Note: the PDK is modified. The flow below ran on IHP SG13G2 with a modified .lib file, in which the cells' delays, pin capacitances and power were randomly rescaled. The results are therefore not those of the original IHP SG13G2. The other PDK files (.lef, .gds, wire RC) are unchanged.

===== config.mk =====
export PLATFORM = ihp-sg13g2
export DESIGN_NAME = spi_master_ctrl_flat
export DESIGN_NICKNAME = d
export VERILOG_FILES = /design/src/rtl/spi_master_ctrl_if.sv /design/src/rtl/spi_master_ctrl.sv /design/src/flat_wrapper.sv
export SDC_FILE = /design/constraint.sdc
export NUM_CORES = 1
export LEC_CHECK = 0
export BUFFER_PORTS_ARGS = -buffer_cell sg13g2_buf_2
export CAP_MARGIN = 10
export CORE_MARGIN = 24
export CORE_UTILIZATION = 40
export CTS_BUF_LIST = sg13g2_buf_4
export CTS_CLUSTER_DIAMETER = 80
export CTS_CLUSTER_SIZE = 6
export DETAILED_ROUTE_END_ITERATION = 6
export LIB_FILES = /design/modified/sg13g2_stdcell_typ_1p20V_25C.lib
export PLACE_DENSITY = 0.63
export REMOVE_ABC_BUFFERS = 1
export SYNTH_ARGS = -nofsm -noshare
export SYNTH_HDL_FRONTEND = slang
export SYNTH_SLANG_ARGS = --single-unit
export TNS_END_PERCENT = 10

===== constraint.sdc =====
create_clock -name clk -period 2.4 [get_ports clk]
set_input_delay 0.24 -clock clk [delete_from_list [all_inputs] [get_ports clk]]
set_output_delay 0.24 -clock clk [all_outputs]
set_load 0.005 [all_outputs]

===== src/rtl/spi_master_ctrl_if.sv =====
// rtl/spi_master_ctrl_if.sv - host-side request/response bundle for spi_master_ctrl
//
// Signals:
//   start  request strobe (host -> controller)
//   cmd    command byte: 0x01 read, 0x02 write, 0x03 replace
//   wdata  byte shifted to the slave in the data phase
//   busy   controller is not accepting requests
//   done   one-cycle pulse at frame end
//   err    one-cycle pulse when an illegal command is rejected
//   rdata  byte captured from the slave, held until the next done
// Modports: master = host logic, slave = spi_master_ctrl.
interface spi_master_ctrl_if;
  logic       start;
  logic [7:0] cmd;
  logic [7:0] wdata;
  logic       busy;
  logic       done;
  logic       err;
  logic [7:0] rdata;

  modport master (
    output start, cmd, wdata,
    input  busy, done, err, rdata
  );

  modport slave (
    input  start, cmd, wdata,
    output busy, done, err, rdata
  );
endinterface


===== src/rtl/spi_master_ctrl.sv =====
// rtl/spi_master_ctrl.sv - single-slave SPI frame sequencer (8 cmd bits + 8 data bits)
//
// Ports:
//   clk, rst   system clock shared with the slave; async active-high reset
//   host       spi_master_ctrl_if.slave request/response bundle
//   CS         slave chip select, active low
//   SDI        serial data to the slave, MSB first
//   SDO        serial data from the slave
//   shadow     (SPI_SHADOW_EN) expected slave memory contents
//   mismatch   (SPI_SHADOW_EN) one-cycle pulse when a read disagrees with shadow
// Parameter GAP_CYCLES: cycles CS stays high after a frame before the next request (min 1).
// Optional feature macro: SPI_SHADOW_EN.
module spi_master_ctrl #(
  parameter int GAP_CYCLES = 2
) (
  input  logic clk,
  input  logic rst,
  spi_master_ctrl_if.slave host,
  output logic CS,
  output logic SDI,
  input  logic SDO
`ifdef SPI_SHADOW_EN
  ,
  output logic [7:0] shadow,
  output logic       mismatch
`endif
);

  localparam int GW = (GAP_CYCLES < 2) ? 1 : $clog2(GAP_CYCLES);
  localparam logic [GW-1:0] GAP_LAST = GW'(GAP_CYCLES - 1);

  typedef enum logic [1:0] {IDLE, CMD, DATA, GAP} state_t;

  state_t        state, state_d;
  // Remaining frame bits after the one currently on SDI; bit 14 is always next.
  logic [14:0]   tx, tx_d;
  logic [2:0]    bit_cnt, bit_cnt_d;
  logic [GW-1:0] gap_cnt, gap_cnt_d;
  logic          cs_d, sdi_d, busy_d, done_d, err_d;
  logic [7:0]    rdata_d;
  logic          cmd_ok;

`ifdef SPI_SHADOW_EN
  logic [7:0] cmd_q, cmd_q_d, wdata_q, wdata_q_d, shadow_d;
  logic       mismatch_d;
`endif

  assign cmd_ok = (host.cmd == 8'h01) || (host.cmd == 8'h02) || (host.cmd == 8'h03);

  always_ff @(posedge clk or posedge rst) begin
    if (rst) begin
      state      <= IDLE;
      tx         <= '0;
      bit_cnt    <= '0;
      gap_cnt    <= '0;
      CS         <= 1'b1;
      SDI        <= 1'b0;
      host.busy  <= 1'b0;
      host.done  <= 1'b0;
      host.err   <= 1'b0;
      host.rdata <= 8'h00;
`ifdef SPI_SHADOW_EN
      cmd_q      <= 8'h00;
      wdata_q    <= 8'h00;
      shadow     <= 8'hC8;
      mismatch   <= 1'b0;
`endif
    end else begin
      state      <= state_d;
      tx         <= tx_d;
      bit_cnt    <= bit_cnt_d;
      gap_cnt    <= gap_cnt_d;
      CS         <= cs_d;
      SDI        <= sdi_d;
      host.busy  <= busy_d;
      host.done  <= done_d;
      host.err   <= err_d;
      host.rdata <= rdata_d;
`ifdef SPI_SHADOW_EN
      cmd_q      <= cmd_q_d;
      wdata_q    <= wdata_q_d;
      shadow     <= shadow_d;
      mismatch   <= mismatch_d;
`endif
    end
  end

  always_comb begin
    state_d   = state;
    tx_d      = tx;
    bit_cnt_d = bit_cnt;
    gap_cnt_d = gap_cnt;
    cs_d      = CS;
    sdi_d     = SDI;
    busy_d    = host.busy;
    done_d    = 1'b0;
    err_d     = 1'b0;
    rdata_d   = host.rdata;
`ifdef SPI_SHADOW_EN
    cmd_q_d    = cmd_q;
    wdata_q_d  = wdata_q;
    shadow_d   = shadow;
    mismatch_d = 1'b0;
`endif

    case (state)
      IDLE: begin
        if (host.start) begin
          if (cmd_ok) begin
            state_d   = CMD;
            sdi_d     = host.cmd[7];
            tx_d      = {host.cmd[6:0], host.wdata};
            cs_d      = 1'b0;
            busy_d    = 1'b1;
            bit_cnt_d = '0;
`ifdef SPI_SHADOW_EN
            cmd_q_d   = host.cmd;
            wdata_q_d = host.wdata;
`endif
          end else begin
            err_d = 1'b1;
          end
        end
      end

      CMD: begin
        // Slave samples the current bit on this edge; present the next one.
        sdi_d     = tx[14];
        tx_d      = {tx[13:0], 1'b0};
        bit_cnt_d = bit_cnt + 3'd1;
        if (bit_cnt == 3'd7) state_d = DATA;
      end

      DATA: begin
        sdi_d     = tx[14];
        tx_d      = {tx[13:0], 1'b0};
        rdata_d   = {host.rdata[6:0], SDO};
        bit_cnt_d = bit_cnt + 3'd1;
        if (bit_cnt == 3'd7) begin
          // 16th edge: the frame is complete, CS may now rise.
          state_d   = GAP;
          cs_d      = 1'b1;
          sdi_d     = 1'b0;
          done_d    = 1'b1;
          gap_cnt_d = '0;
`ifdef SPI_SHADOW_EN
          if (cmd_q == 8'h01) mismatch_d = ({host.rdata[6:0], SDO} != shadow);
          else                shadow_d   = wdata_q;
`endif
        end
      end

      GAP: begin
        if (gap_cnt == GAP_LAST) begin
          state_d = IDLE;
          busy_d  = 1'b0;
        end else begin
          gap_cnt_d = gap_cnt + 1'b1;
        end
      end

      default: state_d = IDLE;
    endcase
  end

endmodule


===== src/flat_wrapper.sv =====
// flat-port wrapper written by rule: the top's interface ports become plain ports
module spi_master_ctrl_flat 
#(
  parameter int GAP_CYCLES = 2
)
  (clk, rst, CS, SDI, SDO, host_start, host_cmd, host_wdata, host_busy, host_done, host_err, host_rdata);
  spi_master_ctrl_if host_i ();
  input  logic clk;
  input  logic rst;
  output logic CS;
  output logic SDI;
  input  logic SDO;
  input wire logic [$bits(host_i.start)-1:0] host_start;
  input wire logic [$bits(host_i.cmd)-1:0] host_cmd;
  input wire logic [$bits(host_i.wdata)-1:0] host_wdata;
  output wire logic [$bits(host_i.busy)-1:0] host_busy;
  output wire logic [$bits(host_i.done)-1:0] host_done;
  output wire logic [$bits(host_i.err)-1:0] host_err;
  output wire logic [$bits(host_i.rdata)-1:0] host_rdata;
  assign host_i.start = host_start;
  assign host_i.cmd = host_cmd;
  assign host_i.wdata = host_wdata;
  assign host_busy = host_i.busy;
  assign host_done = host_i.done;
  assign host_err = host_i.err;
  assign host_rdata = host_i.rdata;
  spi_master_ctrl #(.GAP_CYCLES(GAP_CYCLES)) u_core (.clk(clk), .rst(rst), .host(host_i), .CS(CS), .SDI(SDI), .SDO(SDO));
endmodule

===== ihp-sg13g2_excerpts/config.mk =====
# From ihp-sg13g2/config.mk (excerpt)
# The design's config.mk overrides what is set with ?=.
export DONT_USE_CELLS += \
sg13g2_lgcp_1 \
sg13g2_sighold \
sg13g2_slgcp_1 \
sg13g2_dfrbp_2
export MIN_ROUTING_LAYER    ?= Metal2
export MAX_ROUTING_LAYER    ?= Metal5

===== ihp-sg13g2_excerpts/tech.lef =====
# From ihp-sg13g2/lef/sg13g2_tech.lef (excerpt)
LAYER Metal1
  TYPE ROUTING ;
  DIRECTION HORIZONTAL ;
  PITCH 0.42 ;
  WIDTH 0.16 ;
END Metal1
LAYER Metal2
  TYPE ROUTING ;
  DIRECTION VERTICAL ;
  PITCH 0.48 ;
  WIDTH 0.20 ;
END Metal2
LAYER Metal3
  TYPE ROUTING ;
  DIRECTION HORIZONTAL ;
  PITCH 0.42 ;
  WIDTH 0.20 ;
END Metal3
LAYER Metal4
  TYPE ROUTING ;
  DIRECTION VERTICAL ;
  PITCH 0.48 ;
  WIDTH 0.20 ;
END Metal4
LAYER Metal5
  TYPE ROUTING ;
  DIRECTION HORIZONTAL ;
  PITCH 0.42 ;
  WIDTH 0.20 ;
END Metal5
# From ihp-sg13g2/lef/sg13g2_stdcell.lef (excerpt)
SITE CoreSite
  CLASS CORE ;
  SIZE 0.48 BY 3.78 ;
END CoreSite

===== ihp-sg13g2_excerpts/setRC.tcl =====
# From ihp-sg13g2/setRC.tcl (excerpt)
# kohm/um and pF/um, for estimates until the routed wires are extracted.
set_layer_rc -layer Metal2 -resistance 2.53519E-03 -capacitance 1.69121E-04
set_layer_rc -layer Metal3 -resistance 1.54329E-03 -capacitance 1.82832E-04
set_layer_rc -layer Metal4 -resistance 6.31424E-04 -capacitance 1.66454E-04
set_layer_rc -layer Metal5 -resistance 6.84051E-04 -capacitance 8.57431E-05
set_wire_rc -signal -resistance 2.07259E-03 -capacitance 1.73072E-04
set_wire_rc -clock -resistance 2.48603E-03 -capacitance 1.44812E-04

===== ihp-sg13g2_excerpts/modified/cells.lib =====
/* modified .lib: these are not the original PDK's values */
/* Excerpt of the modified library that the flow read. Cells: for some kinds of gate, the type with
   the most total area after synthesis of the first run. It also covers part of the worst setup path
   after layout of the first run. Some of that path's arcs have their delay table, with only the
   index points near the path's slews and loads. Where several tables fit an arc's edges, the
   slowest sets its delay; tables that set no delay on this path are left out. Further tables are
   examples, with their first few index points only. Other cells, attributes and tables are omitted.
   */
/* /design/modified/sg13g2_stdcell_typ_1p20V_25C.lib (modified) */
library (sg13g2_stdcell_typ_1p20V_25C) {
  delay_model : table_lookup;
  capacitive_load_unit (1,pf);
  leakage_power_unit : "1pW";
  time_unit : "1ns";
  voltage_unit : "1V";
  input_threshold_pct_fall : 50;
  input_threshold_pct_rise : 50;
  nom_voltage : 1.2;
  output_threshold_pct_fall : 50;
  output_threshold_pct_rise : 50;
  slew_lower_threshold_pct_fall : 20;
  slew_lower_threshold_pct_rise : 20;
  slew_upper_threshold_pct_fall : 80;
  slew_upper_threshold_pct_rise : 80;
  power_lut_template (POWER_7x7ds1) {
    variable_1 : input_transition_time;
    variable_2 : total_output_net_capacitance;
  }
  lu_table_template (TIMING_DELAY_7x7ds1) {
    variable_1 : input_net_transition;
    variable_2 : total_output_net_capacitance;
  }
  power_lut_template (passive_POWER_7x1ds1) {
    variable_1 : input_transition_time;
  }
  cell (sg13g2_a221oi_1) {
    area : 14.5152;
    cell_leakage_power : 116.813;
    pin (Y) {
      direction : "output";
      function : "!((A1*A2)+(B1*B2)+C1)";
      timing () {
        related_pin : "A1";
        timing_sense : negative_unate;
        timing_type : combinational;
        cell_rise (TIMING_DELAY_7x7ds1) {
          index_1 ("0.0186, 0.0966");
          index_2 ("0.001, 0.0234");
          values ( \
            "0.120673, 0.347305", \
            "0.152705, 0.381714" \
          );
        }
      }
    }
    pin (A1) {
      direction : "input";
      capacitance : 0.00299622;
      rise_capacitance : 0.00297066;
      fall_capacitance : 0.00302177;
    }
    pin (A2) {
      direction : "input";
      capacitance : 0.00303249;
      rise_capacitance : 0.00308127;
      fall_capacitance : 0.00298373;
    }
    pin (B1) {
      direction : "input";
      capacitance : 0.00295378;
      rise_capacitance : 0.00294537;
      fall_capacitance : 0.00296218;
    }
    pin (B2) {
      direction : "input";
      capacitance : 0.0030508;
      rise_capacitance : 0.0031161;
      fall_capacitance : 0.0029855;
    }
    pin (C1) {
      direction : "input";
      capacitance : 0.00288446;
      rise_capacitance : 0.0029627;
      fall_capacitance : 0.00280621;
    }
  }
  cell (sg13g2_and3_1) {
    area : 12.7008;
    cell_leakage_power : 77.7309;
    pin (X) {
      direction : "output";
      function : "(A*B*C)";
      timing () {
        related_pin : "A";
        timing_sense : positive_unate;
        timing_type : combinational;
        cell_rise (TIMING_DELAY_7x7ds1) {
          index_1 ("0.0186, 0.0966, 0.174");
          index_2 ("0.001, 0.0234");
          values ( \
            "0.0952944, 0.175438", \
            "0.129002, 0.209687", \
            "0.15354, 0.235852" \
          );
        }
      }
    }
    pin (A) {
      direction : "input";
      capacitance : 0.00289072;
      rise_capacitance : 0.0028826;
      fall_capacitance : 0.00289883;
    }
    pin (B) {
      direction : "input";
      capacitance : 0.00286643;
      rise_capacitance : 0.00291444;
      fall_capacitance : 0.00281841;
    }
    pin (C) {
      direction : "input";
      capacitance : 0.00287563;
      rise_capacitance : 0.00293734;
      fall_capacitance : 0.00281392;
    }
  }
  cell (sg13g2_buf_1) {
    area : 7.2576;
    cell_leakage_power : 103.698;
    pin (X) {
      direction : "output";
      function : "A";
      timing () {
        related_pin : "A";
        timing_sense : positive_unate;
        timing_type : combinational;
        cell_rise (TIMING_DELAY_7x7ds1) {
          index_1 ("0.0186, 0.0966, 0.174, 0.3294, 0.6408");
          index_2 ("0.0234, 0.039");
          values ( \
            "0.163747, 0.225625", \
            "0.211904, 0.273882", \
            "0.242506, 0.304367", \
            "0.28784, 0.349584", \
            "0.353591, 0.414806" \
          );
        }
      }
    }
    pin (A) {
      direction : "input";
      capacitance : 0.00244446;
      rise_capacitance : 0.00247615;
      fall_capacitance : 0.00241277;
    }
  }
  cell (sg13g2_dfrbpq_1) {
    area : 48.9888;
    cell_leakage_power : 423.728;
    pin (Q) {
      direction : "output";
      function : "IQ";
      timing () {
        related_pin : "CLK";
        timing_sense : non_unate;
        timing_type : rising_edge;
        cell_rise (TIMING_DELAY_7x7ds1) {
          index_1 ("0.0186, 0.0966");
          index_2 ("0.0234, 0.039");
          values ( \
            "0.245927, 0.294008", \
            "0.288269, 0.336479" \
          );
        }
      }
    }
    pin (CLK) {
      direction : "input";
      capacitance : 0.00312974;
      rise_capacitance : 0.00335537;
      fall_capacitance : 0.0028665;
      internal_power () {
        rise_power (passive_POWER_7x1ds1) {
          index_1 ("0.0186, 0.0966");
          values ( \
            "0.00883744, 0.0085284" \
          );
        }
      }
    }
    pin (D) {
      direction : "input";
      capacitance : 0.00160417;
      rise_capacitance : 0.00159277;
      fall_capacitance : 0.00161558;
    }
    pin (RESET_B) {
      direction : "input";
      capacitance : 0.00574793;
      rise_capacitance : 0.00575915;
      fall_capacitance : 0.00573857;
    }
    ff (IQ,IQN) {
      clear : "RESET_B'";
      clocked_on : "CLK";
      next_state : "D";
    }
  }
  cell (sg13g2_inv_1) {
    area : 5.4432;
    cell_leakage_power : 30.8716;
    pin (Y) {
      direction : "output";
      function : "!(A)";
      timing () {
        related_pin : "A";
        timing_sense : negative_unate;
        timing_type : combinational;
        cell_rise (TIMING_DELAY_7x7ds1) {
          index_1 ("0.0186, 0.0966");
          index_2 ("0.001, 0.0234, 0.039");
          values ( \
            "0.0240607, 0.0993294, 0.14992", \
            "0.0466051, 0.149033, 0.20164" \
          );
        }
      }
    }
    pin (A) {
      direction : "input";
      capacitance : 0.00295347;
      rise_capacitance : 0.00300678;
      fall_capacitance : 0.00290018;
    }
  }
  cell (sg13g2_mux2_1) {
    area : 18.144;
    cell_leakage_power : 128.096;
    pin (X) {
      direction : "output";
      function : "(!S*A0)+(S*A1)";
      timing () {
        related_pin : "A0";
        timing_sense : positive_unate;
        timing_type : combinational;
        cell_rise (TIMING_DELAY_7x7ds1) {
          index_1 ("0.0966, 0.174, 0.3294");
          index_2 ("0.001, 0.0234, 0.039");
          values ( \
            "0.152169, 0.246451, 0.305563", \
            "0.184282, 0.27975, 0.339052", \
            "0.230627, 0.328, 0.386968" \
          );
        }
      }
      internal_power () {
        related_pin : "S";
        rise_power (POWER_7x7ds1) {
          index_1 ("0.0186, 0.0966");
          index_2 ("0.001, 0.0234");
          values ( \
            "0.0105291, 0.0109705", \
            "0.0104231, 0.0108422" \
          );
        }
      }
    }
    pin (A0) {
      direction : "input";
      capacitance : 0.00347569;
      rise_capacitance : 0.00352876;
      fall_capacitance : 0.0034226;
    }
    pin (A1) {
      direction : "input";
      capacitance : 0.00360576;
      rise_capacitance : 0.00365862;
      fall_capacitance : 0.0035529;
    }
    pin (S) {
      direction : "input";
      capacitance : 0.00631289;
      rise_capacitance : 0.00637074;
      fall_capacitance : 0.00625504;
    }
  }
  cell (sg13g2_nand2b_1) {
    area : 9.072;
    cell_leakage_power : 114.47;
    pin (Y) {
      direction : "output";
      function : "!(!A_N*B)";
      timing () {
        related_pin : "B";
        timing_sense : negative_unate;
        timing_type : combinational;
        cell_fall (TIMING_DELAY_7x7ds1) {
          index_1 ("0.174, 0.3294, 0.6408");
          index_2 ("0.001, 0.0234");
          values ( \
            "0.131995, 0.347954", \
            "0.164513, 0.437097", \
            "0.208031, 0.576202" \
          );
        }
      }
    }
    pin (A_N) {
      direction : "input";
      capacitance : 0.00262335;
      rise_capacitance : 0.00265836;
      fall_capacitance : 0.00258834;
    }
    pin (B) {
      direction : "input";
      capacitance : 0.00353968;
      rise_capacitance : 0.00367814;
      fall_capacitance : 0.00340124;
    }
  }
  cell (sg13g2_nor3_1) {
    area : 9.072;
    cell_leakage_power : 41.837;
    pin (Y) {
      direction : "output";
      function : "!(A+B+C)";
      timing () {
        related_pin : "C";
        timing_sense : negative_unate;
        timing_type : combinational;
        cell_fall (TIMING_DELAY_7x7ds1) {
          index_1 ("0.0186, 0.0966");
          index_2 ("0.001, 0.0234");
          values ( \
            "0.0255346, 0.0784385", \
            "0.050743, 0.127804" \
          );
        }
      }
    }
    pin (A) {
      direction : "input";
      capacitance : 0.00358307;
      rise_capacitance : 0.00353445;
      fall_capacitance : 0.00363167;
    }
    pin (B) {
      direction : "input";
      capacitance : 0.00359649;
      rise_capacitance : 0.00358505;
      fall_capacitance : 0.00360794;
    }
    pin (C) {
      direction : "input";
      capacitance : 0.00344952;
      rise_capacitance : 0.00354165;
      fall_capacitance : 0.00335739;
    }
  }
  cell (sg13g2_o21ai_1) {
    area : 9.072;
    cell_leakage_power : 79.7832;
    pin (Y) {
      direction : "output";
      function : "!((A1+A2)*B1)";
      timing () {
        related_pin : "B1";
        timing_sense : negative_unate;
        timing_type : combinational;
        when : "(!A1 * A2)";
        cell_rise (TIMING_DELAY_7x7ds1) {
          index_1 ("0.0186, 0.0966, 0.174, 0.3294");
          index_2 ("0.001, 0.0234");
          values ( \
            "0.0269976, 0.106979", \
            "0.0514918, 0.151674", \
            "0.0643877, 0.188953", \
            "0.0826648, 0.248823" \
          );
        }
      }
      internal_power () {
        related_pin : "B1";
        rise_power (POWER_7x7ds1) {
          index_1 ("0.0186, 0.0966, 0.174");
          index_2 ("0.001, 0.0234");
          values ( \
            "0.00200232, 0.00260952", \
            "0.00182099, 0.00233046", \
            "0.0019963, 0.00215943" \
          );
        }
      }
    }
    pin (A1) {
      direction : "input";
      capacitance : 0.0030344;
      rise_capacitance : 0.00311776;
      fall_capacitance : 0.00295103;
    }
    pin (A2) {
      direction : "input";
      capacitance : 0.00300654;
      rise_capacitance : 0.00317479;
      fall_capacitance : 0.00283829;
    }
    pin (B1) {
      direction : "input";
      capacitance : 0.00288867;
      rise_capacitance : 0.00296966;
      fall_capacitance : 0.00280768;
    }
  }
  cell (sg13g2_or2_1) {
    area : 9.072;
    cell_leakage_power : 105.703;
    pin (X) {
      direction : "output";
      function : "(A+B)";
      timing () {
        related_pin : "A";
        timing_sense : positive_unate;
        timing_type : combinational;
        cell_rise (TIMING_DELAY_7x7ds1) {
          index_1 ("0.0186, 0.0966, 0.174");
          index_2 ("0.001, 0.0234");
          values ( \
            "0.0636944, 0.138245", \
            "0.105689, 0.180832", \
            "0.132772, 0.208896" \
          );
        }
      }
    }
    pin (A) {
      direction : "input";
      capacitance : 0.00278969;
      rise_capacitance : 0.00277901;
      fall_capacitance : 0.00280035;
    }
    pin (B) {
      direction : "input";
      capacitance : 0.00259575;
      rise_capacitance : 0.00265432;
      fall_capacitance : 0.00253716;
    }
  }
}

(results with the modified .lib)
## The excerpt's cells in the synthesized netlist of the first run

Cells by type:

| cell type | number | total area (um2) |
|---|---|---|
| dfrbpq_1 | 34 | 1,665.6 |
| mux2_1 | 22 | 399.2 |
| o21ai_1 | 33 | 299.4 |
| a221oi_1 | 11 | 159.7 |
| nand2b_1 | 16 | 145.2 |
| nor3_1 | 15 | 136.1 |
| inv_1 | 22 | 119.8 |
| buf_1 | 9 | 65.3 |
| and3_1 | 3 | 38.1 |
| or2_1 | 4 | 36.3 |
| other types (11) | 43 | 388.3 |
| all cells | 212 | 3,452.8 |

## Slew, load and delay along the final worst setup path of the first run

Extracted parasitics: loads include the wires, and delays are computed at the effective capacitance, not at the whole load.

- Path kind: flip-flop to flip-flop
- Clock arrival at the launching flip-flop: 0.3445 ns

Arcs:

| cell type | pins | transitions | wire delay to the input (ns) | input slew (ns) | fanout | load capacitance (pF) | cell delay (ns) |
|---|---|---|---|---|---|---|---|
| dfrbpq_1 | CLK -> Q | rise -> rise | 0.0000 | 0.0595 | 7 | 0.0292 | 0.2858 |
| buf_1 | A -> X | rise -> rise | 0.0005 | 0.1379 | 8 | 0.0370 | 0.2819 |
| buf_1 | A -> X | rise -> rise | 0.0003 | 0.2218 | 8 | 0.0378 | 0.3132 |
| nand2b_1 | B -> Y | rise -> fall | 0.0008 | 0.2274 | 2 | 0.0094 | 0.2311 |
| o21ai_1 | B1 -> Y | fall -> rise | 0.0001 | 0.1550 | 1 | 0.0054 | 0.0848 |
| mux2_1 | A0 -> X | rise -> rise | 0.0001 | 0.1119 | 1 | 0.0068 | 0.1830 |
| nor3_1 | C -> Y | rise -> fall | 0.0001 | 0.0652 | 1 | 0.0031 | 0.0469 |

- Arrival: 1.7731 ns
- Required time: 2.6193 ns
- Path slack: 0.8462 ns

(results with the modified .lib)
==> summary.txt, run 1 <==
Floorplan
  • Site row count: 23
  • Die area: 19860 um2
  • Initial core utilization: 42.87%
  • Well tap count: 0
  • Die height: 140.9 um
  • Chip width: 140.9 um
  • Core area: 8054 um2
  • # IOs: 33

STA
  • RSZ-0062 raised after global routing: false
  • Slew @ Worst Pin: 0.5657 ns
  • Worst clock skew: 0.004873 ns
  • Final min period: 1.554 ns
  • Final period utilization: 64.74%
  • Pins over their slew limit: 0
  • Endpoints failing setup: 0
  • Hold violation count in the final report: 0
  • Fmax: 643.6 MHz
  • Max-fanout violation count: 0
  • Setup TNS: 0 ns
  • Slew headroom: 77.44%

Hold path
  • Hold path depth: 3
  • Worst hold path type: in -> reg

Synth
  • Post-Syn Instances: 212
  • Sequential area share after synthesis: 48.24%
  • Seq cells post-synth: 34
  • Syn. warnings: 1
  • Synthesized area per cell: 16.29 um2
  • Yosys cell types: 21
  • Synthesized area: 3453 um2

Cells and area
  • Layout cell share with drive strength beyond 1: 15.97%
  • Most frequent cells in the layout: dfrbpq_1, o21ai_1, buf_2
  • P&R area growth vs syn: 13.66%
  • Commonest non-fill, non-tap cell in the layout: dfrbpq_1
  • Ant. Diodes: 0
  • Fin nets: 279
  • # fillers: 491
  • Fin area: 3925 um2

Clock network
  • Post-CTS setup buffers: 0
  • # clock sinks: 34
  • Post-cts resize count: 0
  • Clock Path Buffers: 2
  • CTS Hold Bufs: 0
  • CTS tree: done
  • Num CTS Buffers: 9
  • H-tree Lvls: 3
  • CTS root buf: buf_4
  • Worst skew pair latency: 0.35 ns
  • Clk pin slew, worst setup/hold paths: 0.06 ns

Placed design
  • RePlAce Congestion: 0.4856
  • Area of placed instances: 3761 um2
  • Hpwl dp: 5.097 mm
  • Input/output buffers: 32

Worst setup path
  • Crit path required time: 2.62 ns
  • CP endpoint kind: flip-flop
  • Critical path arrival: 1.77 ns
  • Critical path launch point type: flip-flop
  • R2R depth: 6
  • Worst Path Max Fanout: 8
  • WS Path Type: reg -> reg

Power
  • Internal: 1.426 mW
  • Clk pwr share: 12.2%
  • Logic pwr share: 39.8%
  • P_sw: 721.0 uW
  • Maximum vdd drop: 4.732 mV
  • Sequential share of power: 48.1%
  • Pwr dens: 547.1 nW/um2
  • Sw Ratio: 33.58%
  • Leak: 149.8 nW

Routing
  • Routed wl Metal3: 2.960 mm
  • Final ANT Viol Nets: 0
  • Metal4 Routed Length: 144 um
  • DR vias/cell: 6.202
  • Routed length on Metal2: 3.583 mm
  • Total number of vias: 1631
  • Final WL: 6.688 mm
  • Iter 0 DRT Violations: 159
  • Drt first pass iters: 4
  • Residual DRC: 0
  • Routed len/inst: 25.43 um

Run status
  • Status: complete, no violations

GRT
  • First-pass GRT wire length: 10.87 mm
  • Global Route Usage Sum: 4.969%
  • Initial antenna violation count: 0
  • Vias in the first global route: 1674
  • GRT overflow: 0
  • Largest net degree at the start of global routing: 9

Flow run
  • Maxcap violations: 0
## stage by stage
stage	hold slack, ns	std cells	util (%)	setup WS [ns]	power [mW]
5_1_grt	0.07760	263	48.73	0.6911	2.321
4_1_cts	0.09611	263	48.73	0.8661	2.159
3_3_place_gp	0.3281	248	46.70	0.7257	1.877
2_1_floorplan	0.2943	197	-	0.3887	1.654
3_5_place_dp	0.3190	248	46.70	0.6453	1.888
6_report	0.1061	263	48.73	0.8462	2.147
## state kept, by name (all words and copies together) (netlist names)
name and flops:
u_core.bit_cnt 3, u_core.host.err 1, u_core.host.rdata 8, u_core.gap_cnt 1
u_core.tx 15, u_core.SDI 1, u_core.host.done 1, u_core.CS 1
u_core.state 2, u_core.host.busy 1
## power by group through the flow
stage	logic (mW)	registers [mW]	clock network (mW)
2_1_floorplan	0.598	1.06	0
3_3_place_gp	0.837	1.04	0
3_5_place_dp	0.847	1.04	0
4_1_cts	0.859	1.03	0.269
5_1_grt	0.962	1.06	0.300
6_report	0.854	1.03	0.261
## path summary, 6_finish.rpt
check / startpoint / end / slack [ns]
min: host_wdata[5] / u_core.tx[5] / 0.11
min reg2reg: u_core.host.busy / u_core.host.busy / 0.34
min in group asynchronous: rst / u_core.tx[3] / 0.32
max in group asynchronous: rst / u_core.tx[12] / 1.58
max reg2reg: u_core.state[0] / u_core.tx[12] / 0.85
max: u_core.state[0] / u_core.tx[12] / 0.85
## metal layers
metal   global-route usage [%]  share of wire (%)  up-vias
Metal5                       0                  0        -
Metal4                       0                2.2        0
Metal3                   7.734                 44       19
Metal2                   12.72                 54      747
Metal1                       -                  -      865
## kinds of logic (layout without fill, tap and decap cells)
kind of cell           after synthesis  count (layout)  share of synthesized area (%)
buffers and inverters               37              88                          6.936
AO/OA/AOI/OAI                       51              51                          15.13
multiplexers                        22              22                          11.56
flip-flops                          34              34                          48.24
AND/OR/NAND/NOR                     68              68                          18.13
## worst max-delay path, cell delays in order (launching register included)
cell and delay [ns]:
dfrbpq_1 0.29, buf_1 0.28, buf_1 0.31, nand2b_1 0.23
o21ai_1 0.08, mux2_1 0.18, nor3_1 0.05
## synthesized netlist by cell type
cell type / number / area [um2]
dfrbpq_1: 34 / 1666
and2_1: 3 / 27.22
nor3_1: 15 / 136.1
nand3_1: 5 / 45.36
and3_1: 3 / 38.10
mux2_1: 22 / 399.2
nand2b_1: 16 / 145.2
inv_1: 22 / 119.8
o21ai_1: 33 / 299.4
nor4_2: 1 / 21.77
buf_2: 6 / 54.43
or2_1: 4 / 36.29
nand4_1: 2 / 21.77
a221oi_1: 11 / 159.7
nor4_1: 1 / 10.89
buf_1: 9 / 65.32
nand2_1: 7 / 50.80
nor2_1: 7 / 50.80
and4_1: 1 / 14.52
a21oi_1: 7 / 63.50
nor2b_1: 3 / 27.22
## cell type report
| class | count | area (um2) | area share [%] |
|---|---|---|---|
| sequential | 34 | 1666 | 42.44 |
| inverter | 22 | 119.8 | 3.051 |
| clock buffer | 9 | 130.6 | 3.329 |
| multi-input combinational | 141 | 1548 | 39.44 |
| timing repair buffer | 51 | 428.2 | 10.91 |
| clock inverter | 6 | 32.66 | 0.8322 |
Note: power is estimated with default switching activity, not from simulation.
==> inputs of run 2 (changes only) <==
PLACE_DENSITY = 0.66   (was 0.63)
clock period = 1.31 ns   (was 2.4 ns; I/O delays follow)
(results with the modified .lib)
==> run 2 against run 1 <==
Against the previous run:
- maximum frequency increased by 30%
- combinational power increased by 110%
- critical endpoint is now u_core.tx[9]
- critical path type unchanged
- clock power increased by 87%
- power increased by 93%
- register-to-register slack got worse by 0.74 ns
- core utilization increased by 5.3 points
==> summary.txt, run 2 (synthesis gave the netlist of run 1 again) <==
Flow run
  • Maxcap violations: 0 (unchanged)

Clock network
  • Clk pin slew, worst setup/hold paths: 0.06 ns (about the same)
  • H-tree Lvls: 3 (unchanged)
  • Num CTS Buffers: 9 (unchanged)
  • CTS tree: done (unchanged)
  • Clock Path Buffers: 2 (unchanged)
  • # clock sinks: 34 (unchanged)
  • CTS root buf: buf_4 (unchanged)
  • Worst skew pair latency: 0.35 ns (about the same)

Routing
  • Residual DRC: 0 (unchanged)
  • Metal4 Routed Length: 121 um (was 144 um)
  • Final WL: 7.038 mm (was 6.688 mm)
  • Routed len/inst: 24.52 um (was 25.43 um)
  • Total number of vias: 1698 (was 1631)
  • Final ANT Viol Nets: 0 (unchanged)
  • DR vias/cell: 5.916 (was 6.202)
  • Routed wl Metal3: 3.058 mm (was 2.960 mm)
  • Routed length on Metal2: 3.857 mm (was 3.583 mm)
  • Iter 0 DRT Violations: 156 (was 159)
  • Drt first pass iters: 4 (unchanged)

GRT
  • GRT overflow: 0 (unchanged)
  • Largest net degree at the start of global routing: 9 (unchanged)
  • Initial antenna violation count: 0 (unchanged)
  • Vias in the first global route: 1814 (was 1674)
  • First-pass GRT wire length: 11.18 mm (was 10.87 mm)
  • Global Route Usage Sum: 5.087% (was 4.969%)

Power
  • P_sw: 1.375 mW (was 721.0 uW)
  • Final total power: 4.148 mW (was 2.147 mW)
  • Logic pwr share: 42.8% (was 39.8%)
  • Leak: 148.9 nW (was 149.8 nW)
  • Sw Ratio: 33.14% (was 33.58%)
  • Clk pwr share: 11.8% (was 12.2%)
  • Internal: 2.773 mW (was 1.426 mW)
  • Maximum vdd drop: 5.896 mV (was 4.732 mV)
  • Sequential share of power: 45.5% (was 48.1%)
  • Pwr dens: 953.8 nW/um2 (was 547.1 nW/um2)

Cells and area
  • Largest reg by FF count: u_core.tx (unchanged)
  • Fin nets: 303 (was 279)
  • Commonest non-fill, non-tap cell in the layout: buf_2 (was dfrbpq_1)
  • Layout cell share with drive strength beyond 1: 22.65% (was 15.97%)
  • Ant. Diodes: 0 (unchanged)
  • Layout Cells excl Fill: 287 (was 263)
  • Fin area: 4349 um2 (was 3925 um2)
  • P&R area growth vs syn: 25.96% (was 13.66%)
  • Largest regs: u_core.tx: 15 flops, u_core.host.rdata: 8 flops, u_core.bit_cnt: 3 flops (unchanged)
  • Most frequent cells in the layout: buf_2, o21ai_1, dfrbpq_1 (was dfrbpq_1, o21ai_1, buf_2)
  • Max reg flops: 15 (unchanged)

Hold path
  • Hold Startpoint: SDO (was host_wdata[5])
  • Worst hold path type: in -> reg (unchanged)

STA
  • Pins over their slew limit: 0 (unchanged)
  • Hold violation count in the final report: 0 (unchanged)
  • Slew headroom: 86.58% (was 77.44%)
  • Slew @ Worst Pin: 0.3366 ns (was 0.5657 ns)
  • Setup TNS: 0 ns (unchanged)
  • Final min period: 1.199 ns (was 1.554 ns)
  • Fmax: 833.7 MHz (was 643.6 MHz)
  • Post-route worst setup slack: 0.1106 ns (was 0.8462 ns)
  • Worst clock skew: 0.009082 ns (was 0.004873 ns)
  • Endpoints failing setup: 0 (unchanged)
  • RSZ-0062 raised after global routing: false (unchanged)
  • Final period utilization: 91.56% (was 64.74%)
  • Max-fanout violation count: 0 (unchanged)

Placed design
  • Area of placed instances: 4004 um2 (was 3761 um2)
  • RePlAce Congestion: 0.5018 (was 0.4856)
  • Input/output buffers: 32 (unchanged)
  • Place WS: 0.002736 ns (was 0.6453 ns)
  • Hpwl dp: 5.222 mm (was 5.097 mm)
  • Inst Count DP: 261 (was 248)

Run status
  • Status: complete, no violations (unchanged)

Worst setup path
  • WS Path Type: reg -> reg (unchanged)
  • Critical path arrival: 1.41 ns (was 1.77 ns)
  • Critical path launch point type: flip-flop (unchanged)
  • Crit path from: u_core.state[1] (was u_core.state[0])
  • CP endpoint kind: flip-flop (unchanged)
  • Crit Reg-Reg Startpoint: u_core.state[1] (was u_core.state[0])
  • Crit path required time: 1.52 ns (was 2.62 ns)
  • Worst Path Max Fanout: 8 (unchanged)

Floorplan
  • Well tap count: 0 (unchanged)
  • Chip width: 140.9 um (unchanged)
  • Die height: 140.9 um (unchanged)
  • Initial core utilization: 42.87% (unchanged)
  • Die area: 19860 um2 (unchanged)
  • Site row count: 23 (unchanged)
  • Core area: 8054 um2 (unchanged)
  • # IOs: 33 (unchanged)
-- run 2: path summary, 6_finish.rpt --
kind | end | slack, ns | cells after the start
max | u_core.tx[9] | 0.11 | 5
min | u_core.host.rdata[0] | 0.04 | 2
max reg2reg | u_core.tx[9] | 0.11 | 5
min reg2reg | u_core.CS | 0.35 | 2
max in group asynchronous | u_core.host.done | 0.64 | 3
min in group asynchronous | u_core.bit_cnt[1] | 0.21 | 2
-- run 2: per-stage QoR --
stage                     hold WS (ns)  utilization (%)
final                          0.04447            54.00
after global routing           0.01684            54.00
after CTS                    0.0008330            53.35
after detailed placement        0.3310            49.72
after global placement          0.3489            49.72
after floorplan                 0.2341                -
-- run 2: area by class of cell --
cell class,count,area [um2]
clock buffer,9,130.6
clock inverter,6,32.66
fill,449,3705
inverter,22,119.8
multi-input combinational,141,1555
sequential,34,1669
timing repair buffer,75,841.9
-- run 2: critical path, stage by stage (launching register included) --
cell and delay [ns]:
dfrbpq_2 0.27, buf_8 0.16, nor2_1 0.13, and3_1 0.20, buf_2 0.19, a221oi_1 0.12
-- run 2: power groups by stage --
stage | sequential [mW] | clock [mW] | combinational (mW)
6_report | 1.89 | 0.488 | 1.77
5_1_grt | 1.93 | 0.551 | 2.00
4_1_cts | 1.88 | 0.505 | 1.75
3_5_place_dp | 1.90 | 0 | 1.73
3_3_place_gp | 1.89 | 0 | 1.69
2_1_floorplan | 1.93 | 0 | 1.10
-- run 2: per-layer routing --
layer / track usage [%] / vias up / part of all wire, %
Metal2: 12.97 / 759 / 55
Metal5: 0 / - / 0
Metal3: 7.948 / 23 / 43
Metal1: - / 916 / -
Metal4: 0 / 0 / 1.7
-- run 2: what timing repair did --
item | in CTS | in global routing
setup endpoints to repair | 4 | 17
gates resized for setup | 0 | 7
setup buffers | 2 | 0
gates cloned | 0 | 0
hold buffers | 7 | 2
endpoints found under the hold margin | 7 | 2
